### src/rtl/bpred_table_ctrl.sv
// bpred_table_ctrl: 2-bit counter table with init sweep, lookup/update arbitration and a FIFO of pending updates
module bpred_table_ctrl #(
  parameter int IDX_W     = 4,
  parameter int QDEPTH    = 4,
  parameter int MAX_DEFER = 3
) (
  input  logic                       clk,
  input  logic                       reset,
  input  logic                       lookup_valid,
  input  logic [IDX_W-1:0]           lookup_idx,
  output logic                       lookup_ready,
  output logic                       pred_valid,
  output logic                       pred_taken,
  input  logic                       upd_valid,
  input  logic [IDX_W-1:0]           upd_idx,
  input  logic                       upd_taken,
  output logic                       upd_ready,
  output logic                       busy,
  output logic [$clog2(QDEPTH):0]    q_count
);
  localparam int N  = 1 << IDX_W;
  localparam int AW = $clog2(QDEPTH);
  localparam int CW = AW + 1;
  localparam int DW = $clog2(MAX_DEFER + 1);
  typedef enum logic {INIT, RUN} state_t;
  state_t            state;
  logic [IDX_W-1:0]  sweep;
  logic [1:0]        tbl [N];
  logic [IDX_W:0]    q [QDEPTH];
  logic [AW-1:0]     head, tail;
  logic [DW-1:0]     defer;
  logic              lk, commit, push, ht;
  logic [IDX_W-1:0]  hidx;
  logic [1:0]        cur, nxt;
  assign busy         = state == INIT;
  assign upd_ready    = !busy && q_count < CW'(QDEPTH);
  assign lookup_ready = !busy && !(q_count != '0 && defer == DW'(MAX_DEFER));
  always_comb begin
    lk          = lookup_valid && lookup_ready;
    commit      = !busy && q_count != '0 && !lk;
    push        = upd_valid && upd_ready;
    {hidx, ht}  = q[head];
    cur         = tbl[hidx];
    nxt         = ht ? (cur == 2'b11 ? cur : cur + 2'b01) : (cur == 2'b00 ? cur : cur - 2'b01);
  end
  // storage arrays carry no reset; the sweep defines the table after reset
  always_ff @(posedge clk) begin
    if (busy) tbl[sweep] <= 2'b00;
    else if (commit) tbl[hidx] <= nxt;
    if (push) q[tail] <= {upd_idx, upd_taken};
  end
  always_ff @(posedge clk or posedge reset) begin
    if (reset) begin
      state      <= INIT;
      sweep      <= '0;
      head       <= '0;
      tail       <= '0;
      q_count    <= '0;
      defer      <= '0;
      pred_valid <= 1'b0;
      pred_taken <= 1'b0;
    end else begin
      if (state == INIT) begin
        sweep <= sweep + 1'b1;
        if (sweep == '1) state <= RUN;
      end
      head       <= head + AW'(commit);
      tail       <= tail + AW'(push);
      q_count    <= q_count + CW'(push) - CW'(commit);
      defer      <= (commit || q_count == '0) ? '0 : lk ? defer + 1'b1 : defer;
      pred_valid <= lk;
      if (lk) pred_taken <= tbl[lookup_idx][1];
    end
  end
endmodule

### config.mk
export PLATFORM = ihp-sg13g2
export DESIGN_NAME = bpred_table_ctrl
export DESIGN_NICKNAME = d
export VERILOG_FILES = /design/src/rtl/bpred_table_ctrl.sv
export SDC_FILE = /design/constraint.sdc
export NUM_CORES = 1
export LEC_CHECK = 0
export BUFFER_PORTS_ARGS = -buffer_cell sg13g2_buf_2
export CORE_MARGIN = 18
export CORE_UTILIZATION = 40
export DETAILED_ROUTE_END_ITERATION = 12
export PLACE_DENSITY = 0.64
export REMOVE_ABC_BUFFERS = 1
export SKIP_LAST_GASP = 1
export SLEW_MARGIN = 0
export SYNTH_ARGS = -nofsm -noshare
export SYNTH_HDL_FRONTEND = slang
export SYNTH_SLANG_ARGS = --single-unit
### constraint.sdc
create_clock -name clk -period 4.4 [get_ports clk]
set_input_delay 0.44 -clock clk [delete_from_list [all_inputs] [get_ports clk]]
set_output_delay 0.44 -clock clk [all_outputs]
set_load 0.05 [all_outputs]
### ihp-sg13g2_excerpts/config.mk
# Some lines of ihp-sg13g2/config.mk
# A value set with ?= is a default, which the design's own settings replace.
export DONT_USE_CELLS += \
sg13g2_lgcp_1 \
sg13g2_sighold \
sg13g2_slgcp_1 \
sg13g2_dfrbp_2
export IO_PLACER_V ?= Metal2
export IO_PLACER_H ?= Metal3
export CORE_MARGIN ?= 17.5
export PLACE_DENSITY ?= 0.65
export MIN_ROUTING_LAYER    ?= Metal2
export MAX_ROUTING_LAYER    ?= Metal5
### ihp-sg13g2_excerpts/tech.lef
# Some lines of ihp-sg13g2/lef/sg13g2_tech.lef
LAYER Metal1
  TYPE ROUTING ;
  DIRECTION HORIZONTAL ;
  PITCH 0.42 ;
  WIDTH 0.16 ;
END Metal1
LAYER Metal2
  TYPE ROUTING ;
  DIRECTION VERTICAL ;
  PITCH 0.48 ;
  WIDTH 0.20 ;
END Metal2
LAYER Metal3
  TYPE ROUTING ;
  DIRECTION HORIZONTAL ;
  PITCH 0.42 ;
  WIDTH 0.20 ;
END Metal3
LAYER Metal4
  TYPE ROUTING ;
  DIRECTION VERTICAL ;
  PITCH 0.48 ;
  WIDTH 0.20 ;
END Metal4
LAYER Metal5
  TYPE ROUTING ;
  DIRECTION HORIZONTAL ;
  PITCH 0.42 ;
  WIDTH 0.20 ;
END Metal5
# Some lines of ihp-sg13g2/lef/sg13g2_stdcell.lef
SITE CoreSite
  CLASS CORE ;
  SIZE 0.48 BY 3.78 ;
END CoreSite
### ihp-sg13g2_excerpts/setRC.tcl
# Some lines of ihp-sg13g2/setRC.tcl
# kohm/um and pF/um, for estimates until the routed wires are extracted.
set_layer_rc -layer Metal2 -resistance 2.53519E-03 -capacitance 1.69121E-04
set_layer_rc -layer Metal3 -resistance 1.54329E-03 -capacitance 1.82832E-04
set_layer_rc -layer Metal4 -resistance 6.31424E-04 -capacitance 1.66454E-04
set_layer_rc -layer Metal5 -resistance 6.84051E-04 -capacitance 8.57431E-05
set_wire_rc -signal -resistance 2.07259E-03 -capacitance 1.73072E-04
set_wire_rc -clock -resistance 2.48603E-03 -capacitance 1.44812E-04
### ihp-sg13g2_excerpts/cells.lib
/* Parts of the Liberty data used for synthesis and timing (excerpt, values as in the source).
   Cells: for some kinds of gate, the type with the most total area after synthesis of run 1. Some
   cells of the worst setup path after synthesis of run 1 are included. Some of that path's arcs
   have their delay table, in full. Of an arc's conditions, only those that set its delay on the
   path are kept. Further tables are examples, with their first few index points only. Everything
   else is left out. */
/* ihp-sg13g2/lib/sg13g2_stdcell_typ_1p20V_25C.lib */
library (sg13g2_stdcell_typ_1p20V_25C) {
  delay_model : table_lookup;
  capacitive_load_unit (1,pf);
  leakage_power_unit : "1pW";
  time_unit : "1ns";
  voltage_unit : "1V";
  input_threshold_pct_fall : 50;
  input_threshold_pct_rise : 50;
  nom_temperature : 25;
  nom_voltage : 1.2;
  output_threshold_pct_fall : 50;
  output_threshold_pct_rise : 50;
  slew_lower_threshold_pct_fall : 20;
  slew_lower_threshold_pct_rise : 20;
  slew_upper_threshold_pct_fall : 80;
  slew_upper_threshold_pct_rise : 80;
  operating_conditions (sg13g2_stdcell_typ_1p20V_25C) {
    process : 1;
    temperature : 25;
    voltage : 1.2;
  }
  power_lut_template (POWER_7x7ds1) {
    variable_1 : input_transition_time;
    variable_2 : total_output_net_capacitance;
  }
  lu_table_template (TIMING_DELAY_7x7ds1) {
    variable_1 : input_net_transition;
    variable_2 : total_output_net_capacitance;
  }
  power_lut_template (passive_POWER_7x1ds1) {
    variable_1 : input_transition_time;
  }
  cell (sg13g2_a21oi_2) {
    area : 14.5152;
    cell_leakage_power : 228.946;
    pin (Y) {
      direction : "output";
      function : "!((A1*A2)+B1)";
      max_capacitance : 0.6;
    }
    pin (A1) {
      direction : "input";
      capacitance : 0.00581304;
    }
    pin (A2) {
      direction : "input";
      capacitance : 0.00608028;
    }
    pin (B1) {
      direction : "input";
      capacitance : 0.00564011;
    }
  }
  cell (sg13g2_dfrbpq_1) {
    area : 48.9888;
    cell_leakage_power : 510.516;
    pin (Q) {
      direction : "output";
      function : "IQ";
      max_capacitance : 0.3;
    }
    pin (CLK) {
      direction : "input";
      capacitance : 0.00276968;
      internal_power () {
        rise_power (passive_POWER_7x1ds1) {
          index_1 ("0.0186, 0.0966");
          values ( \
            "0.0110468, 0.0106605" \
          );
        }
      }
    }
    pin (D) {
      direction : "input";
      capacitance : 0.00141962;
    }
    pin (RESET_B) {
      direction : "input";
      capacitance : 0.00508666;
    }
    ff (IQ,IQN) {
      clear : "RESET_B'";
      clocked_on : "CLK";
      next_state : "D";
    }
  }
  cell (sg13g2_inv_2) {
    area : 7.2576;
    pin (Y) {
      direction : "output";
      function : "!(A)";
      max_capacitance : 0.6;
      timing () {
        related_pin : "A";
        timing_sense : negative_unate;
        timing_type : combinational;
        cell_fall (TIMING_DELAY_7x7ds1) {
          index_1 ("0.0186, 0.0966, 0.174, 0.3294, 0.6408, 1.263, 2.5074");
          index_2 ("0.001, 0.0468, 0.078, 0.1296, 0.216, 0.36, 0.6");
          values ( \
            "0.0173028, 0.0716669, 0.106156, 0.163123, 0.258475, 0.417396, 0.68226", \
            "0.0342181, 0.117249, 0.15504, 0.213225, 0.308645, 0.46743, 0.732307", \
            "0.0429622, 0.15119, 0.195612, 0.259395, 0.357625, 0.516723, 0.781222", \
            "0.0539328, 0.201876, 0.259013, 0.336465, 0.4471, 0.613105, 0.878538", \
            "0.0687964, 0.27678, 0.354385, 0.456963, 0.594909, 0.787725, 1.07158", \
            "0.0883517, 0.380479, 0.491683, 0.632519, 0.819937, 1.06572, 1.40555", \
            "0.113438, 0.515765, 0.676644, 0.88139, 1.14059, 1.48104, 1.92428" \
          );
        }
      }
    }
    pin (A) {
      direction : "input";
      capacitance : 0.00567488;
    }
  }
  cell (sg13g2_mux2_1) {
    area : 18.144;
    pin (X) {
      direction : "output";
      function : "(!S*A0)+(S*A1)";
      max_capacitance : 0.3;
      timing () {
        related_pin : "S";
        timing_sense : negative_unate;
        timing_type : combinational;
        when : "(A0 * !A1)";
        cell_fall (TIMING_DELAY_7x7ds1) {
          index_1 ("0.0186, 0.0966, 0.174, 0.3294, 0.6408, 1.263, 2.5074");
          index_2 ("0.001, 0.0234, 0.039, 0.0648, 0.108, 0.18, 0.3");
          values ( \
            "0.138607, 0.204684, 0.240811, 0.299048, 0.395457, 0.555442, 0.821987", \
            "0.171992, 0.237997, 0.274246, 0.332492, 0.428918, 0.58914, 0.855724", \
            "0.193266, 0.259153, 0.295551, 0.353757, 0.450214, 0.610351, 0.876965", \
            "0.223782, 0.289763, 0.326061, 0.384371, 0.480781, 0.640974, 0.90745", \
            "0.268417, 0.334422, 0.370815, 0.429111, 0.525507, 0.685743, 0.952196", \
            "0.330238, 0.396961, 0.433315, 0.491585, 0.588106, 0.748273, 1.01484", \
            "0.412935, 0.481315, 0.517845, 0.576458, 0.672935, 0.833431, 1.0999" \
          );
        }
      }
    }
    pin (A0) {
      direction : "input";
      capacitance : 0.00278055;
    }
    pin (A1) {
      direction : "input";
      capacitance : 0.00288461;
    }
    pin (S) {
      direction : "input";
      capacitance : 0.00505031;
    }
  }
  cell (sg13g2_mux4_1) {
    area : 38.1024;
    cell_leakage_power : 464.975;
    pin (X) {
      direction : "output";
      function : "(A0*(!S0*!S1))+(A1*(S0*!S1))+(A2*(!S0*S1))+(A3*(S0*S1))";
      max_capacitance : 0.3;
      internal_power () {
        related_pin : "S1";
        rise_power (POWER_7x7ds1) {
          index_1 ("0.0186, 0.0966");
          index_2 ("0.001, 0.0234, 0.039");
          values ( \
            "0.00743647, 0.00773567, 0.00778137", \
            "0.00772987, 0.00809227, 0.00811607" \
          );
        }
      }
    }
    pin (A0) {
      direction : "input";
      capacitance : 0.0027824;
    }
    pin (A1) {
      direction : "input";
      capacitance : 0.00275974;
    }
    pin (A2) {
      direction : "input";
      capacitance : 0.00278105;
    }
    pin (A3) {
      direction : "input";
      capacitance : 0.00284281;
    }
    pin (S0) {
      direction : "input";
      capacitance : 0.00824878;
    }
    pin (S1) {
      direction : "input";
      capacitance : 0.00501805;
    }
  }
  cell (sg13g2_nor2_1) {
    area : 7.2576;
    pin (Y) {
      direction : "output";
      function : "!(A+B)";
      max_capacitance : 0.3;
      timing () {
        related_pin : "A";
        timing_sense : negative_unate;
        timing_type : combinational;
        cell_rise (TIMING_DELAY_7x7ds1) {
          index_1 ("0.0186, 0.0966, 0.174, 0.3294, 0.6408, 1.263, 2.5074");
          index_2 ("0.001, 0.0234, 0.039, 0.0648, 0.108, 0.18, 0.3");
          values ( \
            "0.0419479, 0.172917, 0.262696, 0.410879, 0.65908, 1.07259, 1.76256", \
            "0.0656106, 0.20404, 0.294121, 0.442904, 0.691418, 1.10509, 1.79543", \
            "0.078468, 0.231196, 0.322426, 0.471306, 0.720053, 1.13415, 1.82326", \
            "0.0942048, 0.278964, 0.376611, 0.528871, 0.778382, 1.19248, 1.88214", \
            "0.113173, 0.354733, 0.468592, 0.635964, 0.89528, 1.31255, 2.0027", \
            "0.138483, 0.462657, 0.607311, 0.806095, 1.09842, 1.54006, 2.23976", \
            "0.171975, 0.607649, 0.801928, 1.06065, 1.41535, 1.92632, 2.68189" \
          );
        }
      }
    }
    pin (A) {
      direction : "input";
      capacitance : 0.00304068;
    }
    pin (B) {
      direction : "input";
      capacitance : 0.00291906;
    }
  }
}
Use of the excerpt's cells after synthesis of run 1:

Instances and area
* dfrbpq_1: number 68, area of all instances 3331.2 µm²
* mux4_1: number 21, area of all instances 800.2 µm²
* mux2_1: number 34, area of all instances 616.9 µm²
* a21oi_2: number 22, area of all instances 319.3 µm²
* nor2_1: number 43, area of all instances 312.1 µm²
* inv_2: number 1, area of all instances 7.3 µm²
* types not in the excerpt (22): number 166, area of all instances 1794.3 µm²
* all cells: number 355, area of all instances 7181.2 µm²

Cell delays on the worst setup path before layout of run 1:

OpenSTA, ideal clock, no wires.

* path kind: reg-to-reg
* clock arrival at the launching flip-flop: 0.0000 ns

Arc by arc
* dfrbpq_1: arc CLK->Q, transitions rise->rise, input transition 0.0000 ns, load 0.0039 pF, arc delay 0.1557 ns, output arrival 0.1557 ns
* buf_4: arc A->X, transitions rise->rise, input transition 0.0281 ns, load 0.0263 pF, arc delay 0.0967 ns, output arrival 0.2523 ns
* inv_2: arc A->Y, transitions rise->fall, input transition 0.0435 ns, load 0.0682 pF, arc delay 0.1106 ns, output arrival 0.3629 ns
* nor2_1: arc A->Y, transitions fall->rise, input transition 0.1097 ns, load 0.0557 pF, arc delay 0.3952 ns, output arrival 0.7580 ns
* nand2_1: arc B->Y, transitions rise->fall, input transition 0.4718 ns, load 0.0137 pF, arc delay 0.2062 ns, output arrival 0.9642 ns
* nor3_1: arc C->Y, transitions fall->rise, input transition 0.1462 ns, load 0.0255 pF, arc delay 0.3231 ns, output arrival 1.2873 ns
* mux2_1: arc S->X, transitions rise->fall, input transition 0.3521 ns, load 0.0014 pF, arc delay 0.2283 ns, output arrival 1.5156 ns

* data arrival time: 1.5156 ns
* required time: 4.2783 ns
* path slack: 2.7627 ns

==> results.yml, run 1 <==
yosys:
  synth_xor_area_frac: 0.0222
  synth_comb_area_leader: "multiplexers"
  yosysWarnings: 1
  netlist_instances: 355
  ys_seq_area_frac: 0.464
  synth-simple-area-share: 0.132
  synth_area_leader_cell: "dfrbpq_1"
  synth_top_area_share: 0.464
  syn_avg_cell_area_um2: 20.2
  synth_compound_area_frac: 0.0957
  synth_area_um2: 7180
  synthMuxAreaShare: 0.197
  synthFlopType: "dfrbpq_1"
  netlist-cell-type-count: 28
  synth.area.top_cells: "dfrbpq_1 46%, mux4_1 11%, mux2_1 8.6%"
  ys_ff_latch: 68
job:
  maxCapViolCount: 0
critical_path:
  worstSetupEndpointType: "flop"
  worst-setup-path-type: "reg -> reg"
  cp-start-kind: "flop"
  crit_required_ns: 4.60
  cp-startpoint: "head[0]$_DFF_PP0_"
  crit_fanout: 8
  worstPathArrival_ns: 2.63
  r2r-start: "head[0]$_DFF_PP0_"
timing:
  grt_setup_unrepaired: "false"
  setup_viol: 0
  tns_ns: 0
  tightestPinTransition_ns: 0.580
  drv_slew: 0
  fin_crit_ns: 2.43
  drv_fanout: 1
  max_slew_margin: 0.769
  max_freq_mhz: 412
  fin_skew_ns: 0.00532
  finalHoldViolations: 0
  period_share: 0.552
placed_design:
  numPortBuffers: 20
  place.gp.congestion: 0.449
  dpl.hpwl_um: 8580
route:
  drt_iter0_drc: 101
  wl_per_cell_um: 25.0
  drtPass1Iterations: 4
  vias: 2672
  avgViaCountPerCell: 5.94
  drt_wl_total_um: 11200
  drcViolationCount: 0
  final_antenna_net_count: 0
cts:
  cts-root-buf: "buf_4"
  cts_buffer_depth: 2
  postCtsSetupBuffers: 0
  cts_tree: "done"
  clock_sinks: 68
  cts_hold_buf: 0
  clk_pin_slew_ns: 0.03
  h-tree-depth: 4
  clkLatencyLatePin_ns: 0.34
  cts_made_buffers: 17
  cts.repair.resized: 0
worst_hold_path:
  min-delay-start: "sweep[0]$_DFFE_PP0N_"
  min_path_type: "reg -> reg"
die:
  dieHeight_um: 170
  start_util: 0.407
  die_x_um: 170
  tap_cells: 0
  core_region_area_um2: 17700
  dieArea_um2: 28900
  std_cell_rows: 35
  ioPinCount: 21
global_routing:
  first_global_vias: 2880
  grt_pass1_wl_um: 18100
  grt_antenna_before_repair: 0
  grt_usage: 0.0566
  grt_start_max_net_pins: 17
  overflow: 0
finish:
  final_util: 0.442
  final_common_cell: "dfrbpq_1"
  layout_common_cells: "68 x dfrbpq_1, 52 x tiehi, 43 x nor2_1"
  nets: 453
  n_antenna_cell: 0
  final_layout_size_suffix_gt1_frac: 0.138
  area_growth_pct: 8.77
  fillers: 1042
pwr:
  p_per_area_nw_per_um2: 371
  p_leak_uw: 0.656
  vdd_drop_max_mv: 5.63
status:
  failed_checks: "fanout limit"
  status: "complete, but fails checks"
[worst max-delay path: stages, from the launching register on]
cell and delay [ns]:
dfrbpq_1 0.35, mux4_1 0.41, buf_1 0.33, mux4_1 0.30, mux2_1 0.12, a22oi_1 0.10
nand2b_1 0.16, buf_1 0.18, buf_1 0.25, a21oi_1 0.10
[routing by layer]
metal	wire, um	GRT usage	vias up
Metal2	6370	0.145	1193
Metal4	186	0	2
Metal1	-	-	1429
Metal5	4	0	-
Metal3	4680	0.0883	48
[registers in the layout, indices dropped and copies added, names as in the netlist]
signal	count
state	1
q_count	3
pred_valid	1
head	2
q	20
tail	2
tbl	32
defer	2
pred_taken	1
sweep	4
[synthesized netlist by cell type, types with 3 or more instances]
cell and count:
a21oi_1 30, xnor2_1 9, dfrbpq_1 68, a22oi_1 5, mux2_1 34, nand3_1 4
and2_1 35, nor2_1 43, nor3_1 4, inv_1 23, buf_4 4, o21ai_1 3
buf_16 6, a21oi_2 22, nor2b_1 4, buf_8 5, nand2_1 9, mux4_1 21
buf_1 4, nand2b_1 9
[power breakdown]
group | switching (uW) | total, uW | internal [uW]
Sequential | 141 | 1350 | 1210
Combinational | 514 | 1090 | 576
Clock | 179 | 462 | 282
[path summary, 6_finish.rpt]
check	slack [ns]	end	cells past startpoint
max	1.97	tbl[2][1]$_DFFE_PP_	9
min	0.31	sweep[0]$_DFFE_PP0N_	1
max reg2reg	1.97	tbl[2][1]$_DFFE_PP_	9
min reg2reg	0.31	sweep[0]$_DFFE_PP0N_	1
max in group asynchronous	3.78	head[0]$_DFF_PP0_	3
min in group asynchronous	0.33	q_count[2]$_DFF_PP0_	2
[final cells by class]
cell class              instances  area (um2)  area share
flip-flops and latches         68        3330       0.426
tie cells                      52         377      0.0483
repair buffers                 36         298      0.0381
clock buffers                  17         392      0.0502
inverters                      24         132      0.0170
clock inverters                12        65.3     0.00836
multi-input cells             241        3220       0.412
[through the flow]
stage / hold WS, ns / power, uW / setup slack (ns) / area [um2] / std cells
after floorplan: 0.279 / 2190 / 2.32 / 7060 / 385
after global placement: 0.294 / 2420 / 2.02 / 7350 / 421
after detailed placement: 0.305 / 2440 / 1.95 / 7350 / 421
after CTS: 0.304 / 2910 / 1.94 / 7810 / 450
after global routing: 0.288 / 3060 / 1.78 / 7810 / 450
final: 0.310 / 2900 / 1.97 / 7810 / 450
[logic make-up after synthesis]
kind of cell	count (synthesis)
buffers and inverters	45
AO/OA/AOI/OAI	61
XOR/XNOR	11
flip-flops	68
multiplexers	55
other	1
AND/OR/NAND/NOR	114
No activity file was read; power rests on OpenSTA's default activity.
==> inputs of run 2 (changes only) <==
clock period = 2.35 ns   (was 4.4 ns; I/O delays follow)
==> results.yml, run 2 (synthesis results as in run 1) <==
global_routing:
  first_global_vias: 2807
  grt_usage: 0.0558
  grt_pass1_wl_um: 17900
  overflow: 0
  grt_start_max_net_pins: 17
  grt_antenna_before_repair: 0
route:
  wirelength_metal2_um: 6320
  wl_per_cell_um: 24.9
  final_antenna_net_count: 0
  drt_iter0_drc: 131
  avgViaCountPerCell: 5.87
  vias: 2652
  drcViolationCount: 0
  metal4WireLength_um: 341
  drt_wl_total_um: 11300
  drtPass1Iterations: 4
  wl_metal3_um: 4610
  top_layer_used: "Metal4"
cts:
  cts_made_buffers: 17
  clk_pin_slew_ns: 0.03
  h-tree-depth: 4
  cts.repair.resized: 0
  clkLatencyLatePin_ns: 0.33
  clock_sinks: 68
  cts-root-buf: "buf_4"
  postCtsSetupBuffers: 0
  cts_hold_buf: 0
  cts_tree: "done"
  cts_buffer_depth: 2
critical_path:
  critPathMaxStageDelay_ns: 0.45
  crit_chain: "mux4_1, buf_2, mux4_1, mux2_1, a22oi_1, nand2b_1, buf_1, a21oi_1"
  crit_top_cell: "mux4_1"
  worstSetupEndpointType: "flop"
  rr_endpoint: "tbl[3][1]$_DFFE_PP_"
  r2r-start: "head[0]$_DFF_PP0_"
  crit_required_ns: 2.55
  endpoint: "tbl[3][1]$_DFFE_PP_"
  worst-setup-path-type: "reg -> reg"
  cp-startpoint: "head[0]$_DFF_PP0_"
  crit_fanout: 8
  worstPathArrival_ns: 2.31
  r2r.worst_path.cells: 8
  cp-start-kind: "flop"
  reg2reg_setup_slack_ns: 0.24
  slowest_stage: "mux4_1"
timing:
  drv_slew: 0
  period_share: 0.897
  fin_crit_ns: 2.11
  fin_ws_ns: 0.242
  setup_viol: 0
  max_freq_mhz: 474
  tightestPinTransition_ns: 0.605
  fin_skew_ns: 0.00632
  grt_setup_unrepaired: "false"
  max_slew_margin: 0.759
  finalHoldViolations: 0
  drv_fanout: 1
  tns_ns: 0
finish:
  largest_register: "tbl"
  largest_reg_flops: 32
  final_layout_size_suffix_gt1_frac: 0.142
  fin_cells: 452
  nets: 455
  final_common_cell: "dfrbpq_1"
  area_growth_pct: 9.02
  layout_common_cells: "68 x dfrbpq_1, 52 x tiehi, 43 x nor2_1"
  n_antenna_cell: 0
  top_regs: "tbl: 32 flops, q: 20 flops, sweep: 4 flops"
die:
  core_region_area_um2: 17700
  tap_cells: 0
  start_util: 0.407
  dieHeight_um: 170
  dieArea_um2: 28900
  std_cell_rows: 35
  ioPinCount: 21
  die_x_um: 170
pwr:
  p_leak_uw: 0.658
  vdd_drop_max_mv: 6.15
  finalPower_uw: 5450
  p_per_area_nw_per_um2: 696
job:
  maxCapViolCount: 0
worst_hold_path:
  min_path_type: "in -> reg"
placed_design:
  post-place-ws_ns: 0.245
  dp_cells: 423
  numPortBuffers: 20
  place.gp.congestion: 0.445
  dpl.hpwl_um: 8610
status:
  status: "complete, but fails checks"
  failed_checks: "fanout limit"
-- run 2: cell count changes in the layout (fill, tap and decap cells not counted) --
cell,change
buf_2,+2
-- run 2: routing by layer --
layer / up-vias / track usage
Metal1: 1424 / -
Metal2: 1184 / 0.150
Metal3: 44 / 0.0812
Metal4: 0 / 0
Metal5: - / 0
-- run 2: cell type report --
| type | count | area, um2 |
|---|---|---|
| Clock buffer | 17 | 392 |
| Clock inverter | 12 | 65.3 |
| Fill cell | 1035 | 9820 |
| Inverter | 24 | 132 |
| Multi-Input combinational cell | 241 | 3220 |
| Sequential cell | 68 | 3330 |
| Tie cell | 52 | 377 |
| Timing Repair Buffer | 38 | 316 |
-- run 2: worst min-delay path by stage --
stage / from / endpoint / cells after the start
final: lookup_valid / pred_valid$_DFF_PP0_ / 2
after global routing: upd_idx[0] / q[2][1]$_DFFE_PP_ / 2
after CTS: upd_idx[0] / q[2][1]$_DFFE_PP_ / 2
after detailed placement: tail[0]$_DFF_PP0_ / tail[0]$_DFF_PP0_ / 1
after global placement: tail[1]$_DFF_PP0_ / tail[1]$_DFF_PP0_ / 1
after floorplan: sweep[0]$_DFFE_PP0N_ / sweep[0]$_DFFE_PP0N_ / 1
-- run 2: through the flow --
step	util	hold slack [ns]	cell area [um2]
final	0.443	0.114	7830
after global routing	0.443	0.0952	7830
after CTS	0.443	0.107	7830
after detailed placement	0.418	0.304	7370
after global placement	0.418	0.294	7370
after floorplan	-	0.279	7060
-- run 2: where the power goes --
part / total, uW / internal (uW) / switching, uW
registers: 2510 / 2260 / 250
clock network: 869 / 528 / 340
logic: 2080 / 1090 / 992
total: 5450 / 3870 / 1580
-- run 2: critical path: cells and delay by family, from the launching register on --
family / cells / cell delay (ns)
DFF: 1 / 0.37
buffers and inverters: 2 / 0.43
and+or+nand+nor: 1 / 0.10
muxes: 3 / 0.85
AOI/OAI and AO/OA: 2 / 0.23
==> inputs of run 3 (changes only) <==
PLACE_DENSITY = 0.63   (was 0.64)
==> results.yml, run 3 (synthesis results as in run 1) <==
status:
  status: "complete, but fails checks"
  failed_checks: "fanout limit"
finish:
  area_growth_pct: 9.40
  largest_register: "tbl"
  n_antenna_cell: 0
  top_regs: "tbl: 32 flops, q: 20 flops, sweep: 4 flops"
  final_common_cell: "dfrbpq_1"
  final_layout_size_suffix_gt1_frac: 0.139
  layout_common_cells: "68 x dfrbpq_1, 52 x tiehi, 43 x nor2_1"
  nets: 457
  largest_reg_flops: 32
  fin_cells: 454
route:
  top_layer_used: "Metal4"
  final_antenna_net_count: 0
  vias: 2709
  wirelength_metal2_um: 6340
  drtPass1Iterations: 4
  drcViolationCount: 0
  metal4WireLength_um: 311
  drt_wl_total_um: 11500
  avgViaCountPerCell: 5.97
  drt_iter0_drc: 105
  wl_metal3_um: 4860
  wl_per_cell_um: 25.4
cts:
  clk_pin_slew_ns: 0.03
  cts_made_buffers: 17
  clock_sinks: 68
  cts_tree: "done"
  cts-root-buf: "buf_4"
  cts_buffer_depth: 2
  clkLatencyLatePin_ns: 0.34
  cts_hold_buf: 0
  postCtsSetupBuffers: 0
  h-tree-depth: 4
  cts.repair.resized: 0
timing:
  fin_skew_ns: 0.00795
  max_slew_margin: 0.782
  tightestPinTransition_ns: 0.546
  finalHoldViolations: 0
  max_freq_mhz: 501
  drv_fanout: 1
  whs_ns: 0.107
  drv_slew: 0
  tns_ns: 0
  setup_viol: 0
  fin_ws_ns: 0.354
  period_share: 0.849
  grt_setup_unrepaired: "false"
  fin_crit_ns: 2.00
die:
  core_region_area_um2: 17700
  dieArea_um2: 28900
  std_cell_rows: 35
  start_util: 0.407
  ioPinCount: 21
  die_x_um: 170
  tap_cells: 0
  dieHeight_um: 170
critical_path:
  worstPathArrival_ns: 2.21
  crit_fanout: 8
  worst-setup-path-type: "reg -> reg"
  cp-start-kind: "flop"
  worstSetupEndpointType: "flop"
  reg2reg_setup_slack_ns: 0.35
  crit_required_ns: 2.56
placed_design:
  numPortBuffers: 20
  dp_cells: 425
  post-place-ws_ns: 0.358
  dpl.hpwl_um: 8870
  place.gp.congestion: 0.500
global_routing:
  overflow: 0
  grt_antenna_before_repair: 0
  grt_start_max_net_pins: 17
  first_global_vias: 2799
  grt_pass1_wl_um: 18600
  grt_usage: 0.0582
pwr:
  p_per_area_nw_per_um2: 698
  p_leak_uw: 0.653
  vdd_drop_max_mv: 4.59
job:
  maxCapViolCount: 0
worst_hold_path:
  min_path_type: "in -> reg"
run 3: power by group:
group	total, uW	switching, uW	internal (uW)
registers	2510	250	2260
clock network	873	344	528
logic	2100	997	1110
run 3: area by class of cell:
cell class / count / area (um2)
clock buffer: 17 / 392
clock inverter: 12 / 65.3
fill: 1051 / 9800
inverter: 24 / 132
multi-input combinational: 241 / 3220
sequential: 68 / 3330
tie: 52 / 377
timing repair buffer: 40 / 343
run 3: through the flow:
stage | utilization | total power, uW | cell area [um2]
CTS | 0.445 | 5520 | 7860
floorplan | - | 4100 | 7060
finish | 0.445 | 5480 | 7860
global route | 0.445 | 5800 | 7860
detailed placement | 0.419 | 4630 | 7400
global placement | 0.419 | 4590 | 7400
run 3: path summary, 6_finish.rpt:
kind | from | endpoint | cells past startpoint
setup / recovery | head[0]$_DFF_PP0_ | tbl[0][0]$_DFFE_PP_ | 8
hold / removal | lookup_valid | pred_valid$_DFF_PP0_ | 2
setup reg to reg | head[0]$_DFF_PP0_ | tbl[0][0]$_DFFE_PP_ | 8
hold reg to reg | tail[1]$_DFF_PP0_ | tail[1]$_DFF_PP0_ | 1
max in group asynchronous | reset | tail[0]$_DFF_PP0_ | 3
min in group asynchronous | reset | sweep[2]$_DFFE_PP0N_ | 2
run 3: per-layer routing:
metal / vias to the layer above / track usage
Metal5: - / 0
Metal4: 0 / 0.00270
Metal2: 1216 / 0.152
Metal1: 1433 / -
Metal3: 60 / 0.0860
run 3: worst max-delay path, cell delays in order, from the launching register on:
cell      delay, ns
dfrbpq_1       0.27
mux4_1         0.37
buf_1          0.18
mux4_1         0.24
mux2_1         0.13
a22oi_1        0.08
nand2b_1       0.27
buf_1          0.23
a21oi_1        0.09
